### config.mk
export PLATFORM = asap7
export DESIGN_NAME = spi_master_tx_flat
export DESIGN_NICKNAME = d
export VERILOG_FILES = /design/src/rtl/spi_master_tx_if.sv /design/src/rtl/spi_master_tx.sv /design/src/flat_wrapper.sv
export SDC_FILE = /design/constraint.sdc
export NUM_CORES = 1
export LEC_CHECK = 0
export BUFFER_PORTS_ARGS = -buffer_cell BUFx2_ASAP7_75t_R
export CAP_MARGIN = 20
export CORE_MARGIN = 3
export CORE_UTILIZATION = 58
export CORNER = WC
export DETAILED_ROUTE_END_ITERATION = 12
export PLACE_DENSITY_LB_ADDON = 0.3
export SLEW_MARGIN = 25
export SYNTH_ARGS = -nofsm -noshare
export SYNTH_HDL_FRONTEND = slang
export SYNTH_SLANG_ARGS = --single-unit
### constraint.sdc
# times in ps, capacitances in fF
create_clock -name clk -period 460 [get_ports clk]
set_input_delay 69 -clock clk [delete_from_list [all_inputs] [get_ports clk]]
set_output_delay 69 -clock clk [all_outputs]
set_load 2 [all_outputs]
### src/rtl/spi_master_tx_if.sv
// Parallel-word handshake and SPI pin bundle for spi_master_tx.
// The master modport is the transmitter side; the slave modport is its upstream/observer.
interface spi_master_tx_if #(
    parameter int N = 16
);
    logic [N-1:0] din;
    logic         din_valid;
    logic         din_ready;
    logic         ss;
    logic         sck;
    logic         mosi;
    logic         txend;
    logic [2:0]   dbg_state;

    modport master (
        input  din, din_valid,
        output din_ready, ss, sck, mosi, txend, dbg_state
    );

    modport slave (
        output din, din_valid,
        input  din_ready, ss, sck, mosi, txend, dbg_state
    );
endinterface

### src/rtl/spi_master_tx.sv
// SPI Mode 0 master transmitter: one N-bit word per handshake, LSB first,
// framed by lead/lag guards and an inter-frame gap of CLKDIV cycles each.
module spi_master_tx #(
    parameter int N      = 16,
    parameter int CLKDIV = 4
) (
    input  logic             clk,
    input  logic             rst,
    spi_master_tx_if.master  bus
);

    localparam int DW = (CLKDIV > 1) ? $clog2(CLKDIV) : 1;
    localparam int BW = $clog2(N + 1);
    localparam logic [DW-1:0] DIV_LAST = DW'(CLKDIV - 1);
    localparam logic [BW-1:0] BIT_LAST = BW'(N - 1);

    typedef enum logic [2:0] {
        S_IDLE = 3'd0,
        S_LEAD = 3'd1,
        S_XFER = 3'd2,
        S_LAG  = 3'd3,
        S_GAP  = 3'd4
    } state_t;

    state_t        r_state;
    logic [N-1:0]  r_shift;
    logic [DW-1:0] r_div;
    logic [BW-1:0] r_bit;
    logic          r_ss;
    logic          r_sck;
    logic          r_mosi;
    logic          r_txend;

    logic          w_div_end;
    logic [N-1:0]  w_shift_next;

    assign w_div_end    = (r_div == DIV_LAST);
    assign w_shift_next = r_shift >> 1;

    // Handshake: a word transfers on any rising clk edge where din_valid and
    // din_ready are both high; din_ready depends only on state, never on din_valid.
    assign bus.din_ready = (r_state == S_IDLE);
    assign bus.ss        = r_ss;
    assign bus.sck       = r_sck;
    assign bus.mosi      = r_mosi;
    assign bus.txend     = r_txend;
    assign bus.dbg_state = r_state;

    always_ff @(posedge clk or negedge rst) begin
        if (!rst) begin
            r_state <= S_IDLE;
            r_shift <= '0;
            r_div   <= '0;
            r_bit   <= '0;
            r_ss    <= 1'b1;
            r_sck   <= 1'b0;
            r_mosi  <= 1'b0;
            r_txend <= 1'b0;
        end else begin
            r_txend <= 1'b0;
            case (r_state)
                S_IDLE: begin
                    r_div <= '0;
                    r_bit <= '0;
                    if (bus.din_valid) begin
                        r_shift <= bus.din;
                        r_ss    <= 1'b0;
                        r_mosi  <= bus.din[0];
                        r_state <= S_LEAD;
                    end
                end
                S_LEAD: begin
                    if (w_div_end) begin
                        r_div   <= '0;
                        r_sck   <= 1'b1;
                        r_state <= S_XFER;
                    end else begin
                        r_div <= r_div + 1'b1;
                    end
                end
                S_XFER: begin
                    if (w_div_end) begin
                        r_div <= '0;
                        if (r_sck) begin
                            // Falling edge: the only place mosi may advance.
                            r_sck <= 1'b0;
                            r_bit <= r_bit + 1'b1;
                            if (r_bit == BIT_LAST) begin
                                r_state <= S_LAG;
                            end else begin
                                r_shift <= w_shift_next;
                                r_mosi  <= w_shift_next[0];
                            end
                        end else begin
                            r_sck <= 1'b1;
                        end
                    end else begin
                        r_div <= r_div + 1'b1;
                    end
                end
                S_LAG: begin
                    if (w_div_end) begin
                        r_div   <= '0;
                        r_ss    <= 1'b1;
                        r_mosi  <= 1'b0;
                        r_txend <= 1'b1;
                        r_shift <= '0;
                        r_state <= S_GAP;
                    end else begin
                        r_div <= r_div + 1'b1;
                    end
                end
                S_GAP: begin
                    if (w_div_end) begin
                        r_div   <= '0;
                        r_state <= S_IDLE;
                    end else begin
                        r_div <= r_div + 1'b1;
                    end
                end
                default: begin
                    r_state <= S_IDLE;
                end
            endcase
        end
    end

endmodule
### src/flat_wrapper.sv
// flat-port wrapper written by rule: the top's interface ports become plain ports
module spi_master_tx_flat 
#(
    parameter int N      = 16,
    parameter int CLKDIV = 4
)
  (clk, rst, bus_din, bus_din_valid, bus_din_ready, bus_ss, bus_sck, bus_mosi, bus_txend, bus_dbg_state);
  spi_master_tx_if #(.N(N)) bus_i ();
  input  logic clk;
  input  logic rst;
  input wire logic [$bits(bus_i.din)-1:0] bus_din;
  input wire logic [$bits(bus_i.din_valid)-1:0] bus_din_valid;
  output wire logic [$bits(bus_i.din_ready)-1:0] bus_din_ready;
  output wire logic [$bits(bus_i.ss)-1:0] bus_ss;
  output wire logic [$bits(bus_i.sck)-1:0] bus_sck;
  output wire logic [$bits(bus_i.mosi)-1:0] bus_mosi;
  output wire logic [$bits(bus_i.txend)-1:0] bus_txend;
  output wire logic [$bits(bus_i.dbg_state)-1:0] bus_dbg_state;
  assign bus_i.din = bus_din;
  assign bus_i.din_valid = bus_din_valid;
  assign bus_din_ready = bus_i.din_ready;
  assign bus_ss = bus_i.ss;
  assign bus_sck = bus_i.sck;
  assign bus_mosi = bus_i.mosi;
  assign bus_txend = bus_i.txend;
  assign bus_dbg_state = bus_i.dbg_state;
  spi_master_tx #(.N(N), .CLKDIV(CLKDIV)) u_core (.clk(clk), .rst(rst), .bus(bus_i));
endmodule
==> flow_metrics.tcl, run 1 <==
set metrics [dict create \
    grtUsageTotal 0.04055 \
    path_class "flop to flop" \
    areaGrowthSynthToFinish_pct 19.26 \
    crit_arrival_ps 492 \
    dr.max_layer_used "M5" \
    cp-start-kind "flop" \
    period_share 0.9758 \
    worstSetupStartpoint "u_core.bus.dbg_state[0]" \
    drt_first_pass_iters 4 \
    synth_fa_ha_area_frac 0 \
    rsz0062_at_grt "false" \
    place.gp.congestion 0.5252 \
    fin_area_um2 33.32 \
    hold_buffers 0 \
    io_buffer_count 26 \
    diodes 0 \
    grt_pass1_vias 1693 \
    synth_seq_area_share 0.3935 \
    drv_slew 0 \
    drc 0 \
    clock_latency_ps 75 \
    crit_buf_inv 3 \
    path_clk_slew_ps 46 \
    worst_pin_slew_ps 132.4 \
    reg2reg_depth 7 \
    synth-xor-area-share 0.01722 \
    grt_pass1_wl_um 874 \
    cts_tree "built" \
    cts_sinks 29 \
    start_util 0.6237 \
    ant_nets 0 \
    maxCapViolCount 0 \
    drive_gt1_frac 0.4083 \
    synth-simple-area-share 0.1023 \
    min_path_type "input port to asynchronous set/reset pin" \
    setup_viol 0 \
    grt.overflow.total 0 \
    crit_fanout 11 \
    post_drt_wl_per_cell_um 1.875 \
    relSlewSlack 0.5863 \
    htree_levels 2 \
    ys_async_sr_fraction 1.000 \
    clock_skew_ps 7.717 \
    dieArea_um2 167.4 \
    root_buffer "BUFx2" \
    wl_um 540 \
    preCtsSetupSlack_ps 9.455 \
    ff2ff_setup_slack_ps 11 \
    die_w_um 12.94 \
    dpl_cell_area_um2 31.80 \
    worst_setup_path_end_kind "flop" \
    slowest_stage "DFFASRHQNx1" \
    dpl.hpwl_um 420.6 \
    drt-m2-wl_um 184 \
    fp-row-count 24 \
    synthCells 173 \
    leakage_nw 297.0 \
    r2r-start "u_core.bus.dbg_state[0]" \
    cpLargestDelayFamily "compound AO/OA/AOI/OAI gates" \
    required_ps 503 \
    viasPerCell 6.528 \
    synthFlopType "DFFASRHQNx1" \
    io_pins 27 \
    core_um2 44.79 \
    layout.nets 258 \
    finalCriticalPeriod_ps 448.9 \
    avgSynthCellArea_um2 0.1615 \
    finalWorstSetupSlack_ps 11.15 \
    max_freq_mhz 2228 \
    dr_wl_m3_um 246 \
    powerDensity_nw_per_um2 13330 \
    dr.first_iter.drc_count 30 \
    vias 1880 \
    ys_ff_latch 29 \
    setup_tns_ps 0 \
    fillers 222 \
    clock_path_buffers 2 \
    finalHoldViolCount 0 \
    grt_max_degree 20 \
    crit_chain "BUFx3, NAND3x2, INVx4, AO32x2, BUFx6f, OA31x2, AOI21x1" \
    cp.depth 7 \
    status "finished, final reports clean" \
    cp_slowest_stage_delay_ps 113 \
    synth-compound-area-share 0.3716 \
    max-vdd-ir-drop_mv 4.033 \
    synth_comb_area_leader "compound AO/OA/AOI/OAI gates" \
    syn_area_um2 27.94 \
    wl_m4_um 71 \
    numCtsBuffers 5 \
    synthDistinctLibCells 34 \
    fin_util 0.7438 \
    cts_resized 0 \
    ys_warn_count 1 \
    fp.dieH_um 12.94 \
]
-- routing by layer --
metal  up-vias  global-route usage
M7           -                   0
M6           0                   0
M5           0             0.02008
M4          30             0.02308
M3         121             0.07374
M2        1025             0.08286
M1         704                   -
-- placed cells by master (no fill, tap or decap), drive strengths merged --
| master | netlist | final |
|---|---|---|
| BUF | 14 | 53 |
| INV | 30 | 30 |
| DFFASRHQN | 29 | 29 |
| TIEHI | 1 | 29 |
| AOI21 | 19 | 19 |
| AOI22 | 16 | 16 |
| OA31 | 15 | 15 |
| AO21 | 7 | 7 |
| AND2 | 7 | 7 |
| OA21 | 6 | 6 |
| OAI21 | 4 | 4 |
| OA211 | 3 | 3 |
| XNOR2 | 3 | 3 |
| NOR3 | 3 | 3 |
| NOR2 | 2 | 2 |
| OR5 | 2 | 2 |
| OR2 | 2 | 2 |
| NAND3 | 1 | 1 |
| NAND2 | 1 | 1 |
| OR3 | 1 | 1 |
| AO211 | 1 | 1 |
| AO32 | 1 | 1 |
| AND5 | 1 | 1 |
| AND3 | 1 | 1 |
| OR4 | 1 | 1 |
| AND4 | 1 | 1 |
| OAI22 | 1 | 1 |
-- power breakdown --
part	switching [mW]	internal [mW]	leakage, nW
clock	0.0200	0.0271	15.6
sequential	0.0190	0.0953	67.6
combinational	0.154	0.129	214
total	0.193	0.251	297
-- worst reg2reg max path, delay by kind of cell, from the launching register on --
kind / cells / stage delay (ps)
buf+inv: 3 / 120
simple gates: 1 / 31
compound gates: 3 / 153
flops: 1 / 113
-- through the flow --
step           hold WS, ps  std cells  total power [mW]
6_report             3.232        288            0.4442
5_1_grt              2.329        288            0.4632
2_1_floorplan        26.16        201            0.3685
4_1_cts              2.829        284            0.4321
3_5_place_dp         84.59        274            0.3824
3_3_place_gp         82.90        274            0.3773
-- Yosys cell counts (2+ instances only) --
library cell	count	area (µm²)
NOR2x1	2	0.1750
OAI21x1	4	0.4666
INVx1	26	1.137
OA211x2	3	0.3499
AO21x1	7	0.6124
XNOR2x2	3	0.4811
AOI22x1	16	2.333
OR5x1	2	0.2333
BUFx12f	3	0.7873
BUFx3	2	0.1750
BUFx2	6	0.4374
OA21x2	6	0.6124
OR2x2	2	0.1750
OA31x2	15	3.281
AND2x2	7	0.6124
AOI21x1	19	2.216
INVx2	3	0.1750
NOR3x1	2	0.3208
BUFx4f	2	0.2333
DFFASRHQNx1	29	10.99
-- path summary, 6_finish.rpt --
path,to
worst max-delay path,u_core.r_shift[9]
worst min-delay path,u_core.r_shift[0]
worst max register to register,u_core.r_shift[9]
worst min register to register,u_core.r_shift[15]
max in group asynchronous,u_core.r_bit[1]
min in group clk,u_core.r_shift[6]
-- kinds of logic (layout without fill, tap and decap cells) --
| kind of cell | count (synthesis) | in the layout |
|---|---|---|
| simple gates | 23 | 23 |
| xor+xnor | 3 | 3 |
| flops | 29 | 29 |
| other cells | 1 | 29 |
| compound gates | 73 | 73 |
| buf+inv | 44 | 83 |
-- flip-flops by register name, indices dropped and copies added (netlist names) --
register	count
u_core.r_shift	16
u_core.bus.sck	1
u_core.r_bit	5
u_core.bus.txend	1
u_core.bus.dbg_state	3
u_core.bus.ss	1
u_core.r_div	2
-- what timing repair did --
action | 4_1_cts | 5_1_grt
setup endpoints to repair | 1 | 16
gates cloned | 0 | 0
setup buffers | 2 | 4
pin swaps | 0 | 1
-- area by class of cell --
| class | count | area [µm²] | share of cell area |
|---|---|---|---|
| inverters | 30 | 1.400 | 0.04201 |
| tie cells | 29 | 1.268 | 0.03807 |
| repair buffers | 45 | 3.616 | 0.1085 |
| multi-input cells | 99 | 13.72 | 0.4118 |
| well taps | 48 | 1.400 | 0.04201 |
| clock buffers | 8 | 0.9185 | 0.02757 |
| flip-flops and latches | 29 | 10.99 | 0.3300 |
(Power assumes the default switching activity.)
==> inputs of run 2 (changes only) <==
- ABC_AREA: default -> 1
- GPL_TIMING_DRIVEN: default -> 0
==> run 2 against run 1 <==
Net effect: sequential power decreased by 14%; sequential share of layout area is 0.54 points higher; first-iteration DRC count increased by 23%; critical path depth stayed put; cell count is 3.5% higher.
==> flow_metrics.tcl, run 2 <==
set metrics [dict create \
    p_seq_frac 0.237 \
    vias 1828 \
    synthCells 189 \
    layout.nets 269 \
    drv_slew 0 \
    synth_commonest_cells "OAI21x1 (43), INVx1 (32), DFFASRHQNx1 (29)" \
    cp-start-kind "flop" \
    viasPerCell 6.134 \
    cts_resized 0 \
    die_w_um 12.90 \
    relSlewSlack 0.3736 \
    cts_sinks 29 \
    synth_seq_area_share 0.3977 \
    worst_setup_path_end_kind "flop" \
    dpl.hpwl_um 393.5 \
    powerDensity_nw_per_um2 12620 \
    yosys.area.top_type_share 0.3977 \
    clock_latency_ps 75 \
    clock_skew_ps 7.033 \
    start_util 0.6221 \
    clock_path_buffers 2 \
    drive_gt1_frac 0.2360 \
    drt-m2-wl_um 186 \
    grt_max_degree 30 \
    cpLargestDelayFamily "compound AO/OA/AOI/OAI gates" \
    io_pins 27 \
    syn_area_um2 27.64 \
    path_class "flop to flop" \
    p_clk_frac 0.085 \
    synthFlopType "DFFASRHQNx1" \
    htree_levels 2 \
    status "finished, final reports clean" \
    dr.max_layer_used "M5" \
    cts_tree "built" \
    path_clk_slew_ps 43 \
    diodes 0 \
    setup_tns_ps 0 \
    dr.first_iter.drc_count 37 \
    rsz0062_at_grt "false" \
    avgSynthCellArea_um2 0.1463 \
    crit_chain "BUFx12f, NAND3x1, OAI21x1, AOI21x1, BUFx6f, OAI21x1, OAI21x1" \
    grt_pass1_vias 1713 \
    stdcell_count 298 \
    io_buffer_count 26 \
    post_drt_wl_per_cell_um 1.695 \
    hold_buffers 0 \
    ys_async_sr_fraction 1.000 \
    setup_viol 0 \
    synth_area_leaders "DFFASRHQNx1 (40%), OAI21x1 (18%), AOI22x1 (7.9%)" \
    core_um2 44.44 \
    synth_top_cell_by_area "DFFASRHQNx1" \
    cpMostUsedCell "OAI21x1" \
    crit_buf_inv 2 \
    fp.dieH_um 12.90 \
    place.gp.congestion 0.5172 \
    finalHoldViolCount 0 \
    grt.overflow.total 0 \
    areaGrowthSynthToFinish_pct 18.56 \
    synthDistinctLibCells 27 \
    crit_arrival_ps 491 \
    ys_warn_count 1 \
    drt_first_pass_iters 2 \
    fin_area_um2 32.78 \
    slowest_stage "DFFASRHQNx1" \
    drc 0 \
    power.total_uw 413.8 \
    wl_um 505 \
    dpl_cell_area_um2 32.16 \
    final_common_cell "OAI21x1" \
    dp.cells 291 \
    finalWorstSetupSlack_ps 15.68 \
    largest_reg_flops 16 \
    cp_slowest_stage_delay_ps 110 \
    crit_fanout 10 \
    grt_pass1_wl_um 819 \
    cts_setup_buffers 0 \
    top_register "u_core.r_shift" \
    dr_wl_m3_um 227 \
    ys_ff_latch 29 \
    p_comb_frac 0.678 \
    ant_nets 0 \
    wl_m4_um 51 \
    root_buffer "BUFx2" \
    required_ps 507 \
    min_path_type "input port to flop" \
    maxCapViolCount 0 \
    grtUsageTotal 0.03828 \
    numCtsBuffers 5 \
    intPower_uw 202.4 \
    period_share 0.9659 \
    max-vdd-ir-drop_mv 3.838 \
    finalCriticalPeriod_ps 444.3 \
    leakage_nw 288.9 \
    final_cell_mix "OAI21x1 (43), BUFx2 (35), INVx1 (32)" \
    worst_pin_slew_ps 200.5 \
    p_sw_uw 211.1 \
    preCtsSetupSlack_ps 17.17 \
    dieArea_um2 166.5 \
    fp-row-count 24 \
    switching_share 0.5102 \
    synth.most_common_cell "OAI21x1" \
    max_freq_mhz 2251 \
]
==> run 2: cell types whose count changed in the layout (fill, tap and decap cells not counted), moves of 8 or more <==
cell     before  now
OAI21x1       4   43
AOI21x1      19    1
NOR2x1        2   11
OA31x2       15    0
BUFx2        43   35
NAND2x1       1   12
==> run 2: cells by family (layout without fill, tap and decap cells) <==
| kind of cell | after synthesis | count (layout) | synth area share |
|---|---|---|---|
| xor gates and xnor gates | 4 | 4 | 0.02321 |
| DFF | 29 | 29 | 0.3977 |
| buffers and inverters | 43 | 76 | 0.1002 |
| other | 1 | 29 | 0.001582 |
| and+or+nand+nor | 45 | 45 | 0.1841 |
| AOI/OAI and AO/OA | 67 | 67 | 0.2932 |
==> run 2: cell type report <==
class / instances / area [µm²]
timing repair buffer: 26 / 1.895
buffer: 9 / 1.152
inverter: 34 / 1.618
clock buffer: 7 / 0.6124
sequential: 29 / 10.99
tie: 29 / 1.268
tap: 48 / 1.400
multi-input combinational: 116 / 13.84
fill: 232 / 11.66
==> run 2: power by group through the flow <==
| stage | Clock [mW] | Sequential (mW) | Combinational, mW |
|---|---|---|---|
| final | 0.0351 | 0.0980 | 0.281 |
| after global placement | 0 | 0.0994 | 0.280 |
| after global routing | 0.0374 | 0.0994 | 0.296 |
| after CTS | 0.0355 | 0.0982 | 0.283 |
| after floorplan | 0 | 0.0986 | 0.247 |
| after detailed placement | 0 | 0.0999 | 0.282 |
==> run 2: worst paths after layout <==
check	from	endpoint	slack (ps)	cells after the start
max in group asynchronous	rst	u_core.bus.ss	337	1
worst min register to register	u_core.bus.ss	u_core.bus.ss	83	1
worst max-delay path	u_core.bus.dbg_state[1]	u_core.r_shift[13]	16	7
min in group asynchronous	rst	u_core.r_shift[12]	21	1
worst max register to register	u_core.bus.dbg_state[1]	u_core.r_shift[13]	16	7
worst min-delay path	bus_din[5]	u_core.r_shift[5]	17	3
==> run 2: routing by layer <==
| metal | global-route usage | vias to the layer above |
|---|---|---|
| M3 | 0.06582 | 95 |
| M2 | 0.08298 | 998 |
| M1 | - | 711 |
| M7 | 0 | - |
| M4 | 0.01937 | 24 |
| M6 | 0 | 0 |
| M5 | 0.02091 | 0 |
==> run 2: through the flow <==
step	hold slack [ps]	utilization
after CTS	15.94	0.7375
after global placement	82.83	0.7238
after global routing	11.39	0.7375
after detailed placement	83.71	0.7238
after floorplan	26.16	-
final	17.49	0.7375
==> run 2: worst min-delay path, cell delays in order <==
cell	delay (ps)
BUFx2	24
AOI22x1	15
OAI21x1	14
==> inputs of run 3 (changes only) <==
- CELL_PAD_IN_SITES_DETAIL_PLACEMENT: default -> 1
- CELL_PAD_IN_SITES_GLOBAL_PLACEMENT: default -> 1
- CORE_UTILIZATION: 58 -> 47
- RECOVER_POWER: default -> 100
==> run 3 against run 2 <==
Net effect: utilization fell by 13 points; clock power rose by 30%; critical path depth rose by 2; critical endpoint is now u_core.r_shift[12]; total power rose by 5.5%; non-clock buffer count rose by 4; maximum frequency rose by 0.36%; setup slack improved by 1.6 ps; highest routed layer unchanged; cell count rose by 3.7%; sequential power barely moved; largest power group unchanged; clock skew fell by 0.87 ps; register-to-register slack improved by 2 ps; cell area rose by 2.1%.
==> flow_metrics.tcl, run 3 (synthesis results as in run 2) <==
set metrics [dict create \
    status "finished, final reports clean" \
    io_pins 27 \
    clock_skew_ps 6.166 \
    numCtsBuffers 5 \
    drt_first_pass_iters 3 \
    finalWorstSetupSlack_ps 17.28 \
    worst_setup_path_end_kind "flop" \
    largest_reg_flops 16 \
    die_w_um 13.67 \
    setup_tns_ps 0 \
    rsz0062_at_grt "false" \
    fillers 401 \
    cp-start-kind "flop" \
    hold_buffers 0 \
    grt_pass1_vias 1811 \
    drive_gt1_frac 0.2471 \
    drv_slew 0 \
    place.gp.congestion 0.5288 \
    drc 0 \
    stdcell_count 309 \
    viasPerCell 6.049 \
    crit_buf_inv 4 \
    relSlewSlack 0.3592 \
    slowest_stage "DFFASRHQNx1" \
    multiInputGateArea_um2 13.84 \
    cp_slowest_stage_delay_ps 111 \
    vias 1869 \
    top_register "u_core.r_shift" \
    maxCapViolCount 0 \
    period_share 0.9624 \
    dpl.hpwl_um 433.3 \
    worst_pin_slew_ps 205.0 \
    path_clk_slew_ps 46 \
    crit_fanout 10 \
    io_buffer_count 26 \
    dieArea_um2 186.8 \
    crit_arrival_ps 490 \
    leakage_nw 296.7 \
    finalCriticalPeriod_ps 442.7 \
    max-vdd-ir-drop_mv 3.421 \
    grt.overflow.total 0 \
    min_path_type "input port to flop" \
    htree_levels 2 \
    grt_max_degree 30 \
    fp-row-count 27 \
    areaGrowthSynthToFinish_pct 21.10 \
    diodes 0 \
    grt_pass1_wl_um 925 \
    preCtsSetupSlack_ps 12.06 \
    ant_nets 0 \
    cpLargestDelayFamily "buffers and inverters" \
    dp.cells 297 \
    core_um2 55.51 \
    required_ps 508 \
    start_util 0.4980 \
    max_freq_mhz 2259 \
    register_area_um2 10.99 \
    layout.nets 273 \
    clock_path_buffers 2 \
    wl_um 573 \
    final_cell_mix "OAI21x1 (43), BUFx2 (39), INVx1 (33)" \
    finalHoldViolCount 0 \
    cts_tree "built" \
    clock_latency_ps 76 \
    power.total_uw 436.5 \
    powerDensity_nw_per_um2 13040 \
    crit_chain "BUFx12f, INVx8, NAND2x2, OAI21x1, INVx1, NAND2x1, NAND2x2, BUFx6f, OAI21x1" \
    path_class "flop to flop" \
    grtUsageTotal 0.03908 \
    dr.first_iter.drc_count 68 \
    post_drt_wl_per_cell_um 1.854 \
    fp.dieH_um 13.67 \
    setup_viol 0 \
    cts_sinks 29 \
    final_common_cell "OAI21x1" \
    root_buffer "BUFx2" \
]
[run 3: cell count changes in the layout (fill, tap and decap cells not counted), sizes merged]
cell and delta:
BUF +5
[run 3: per-stage QoR]
step | hold slack, ps | instance area [µm²] | utilization
global route | 8.783 | 33.48 | 0.6031
detailed placement | 83.36 | 32.34 | 0.5826
CTS | 12.41 | 33.18 | 0.5978
global placement | 82.99 | 32.34 | 0.5826
finish | 14.88 | 33.48 | 0.6031
floorplan | 26.16 | 28.87 | -
[run 3: path summary, 6_finish.rpt]
| check | startpoint | endpoint | slack, ps | depth (start not counted) |
|---|---|---|---|---|
| setup reg to reg | u_core.bus.dbg_state[1] | u_core.r_shift[12] | 17 | 9 |
| max in group asynchronous | rst | u_core.bus.ss | 343 | 1 |
| hold reg to reg | u_core.bus.ss | u_core.bus.ss | 82 | 1 |
| setup / recovery | u_core.bus.dbg_state[1] | u_core.r_shift[12] | 17 | 9 |
| hold / removal | bus_din[8] | u_core.r_shift[8] | 15 | 3 |
| min in group asynchronous | rst | u_core.r_shift[3] | 20 | 1 |
[run 3: power breakdown]
| part | switching, mW | leakage, nW | internal [mW] |
|---|---|---|---|
| combinational | 0.188 | 220 | 0.105 |
| clock | 0.0211 | 14.1 | 0.0245 |
| sequential | 0.0110 | 62.8 | 0.0868 |
[run 3: per-layer routing]
metal  vias up  GRT usage  wire [µm]  share of wire
M1         720          -          -              -
M6           0          0          0              0
M3          75    0.06900        264           0.46
M2        1052    0.08410        219           0.38
M4          22    0.01939         52          0.091
M7           -          0          0              0
M5           0    0.01993         37          0.065
[run 3: area by class of cell]
| class | count | share of cell area |
|---|---|---|
| multi-input combinational | 116 | 0.4133 |
| sequential | 29 | 0.3284 |
| timing repair buffer | 30 | 0.06533 |
| inverter | 34 | 0.04747 |
| tap | 54 | 0.04704 |
| tie | 29 | 0.03789 |
| buffer | 9 | 0.03528 |
| clock buffer | 8 | 0.02526 |
[run 3: timing repair]
action,in CTS,in global routing
setup buffers,0,4
resized for setup,0,1
endpoints found under the setup margin,0,12
[run 3: worst reg2reg max path: stages, from the launching register on]
cell and delay [ps]:
DFFASRHQNx1 111, BUFx12f 43, INVx8 17, NAND2x2 36
OAI21x1 43, INVx1 24, NAND2x1 27, NAND2x2 36
BUFx6f 50, OAI21x1 27
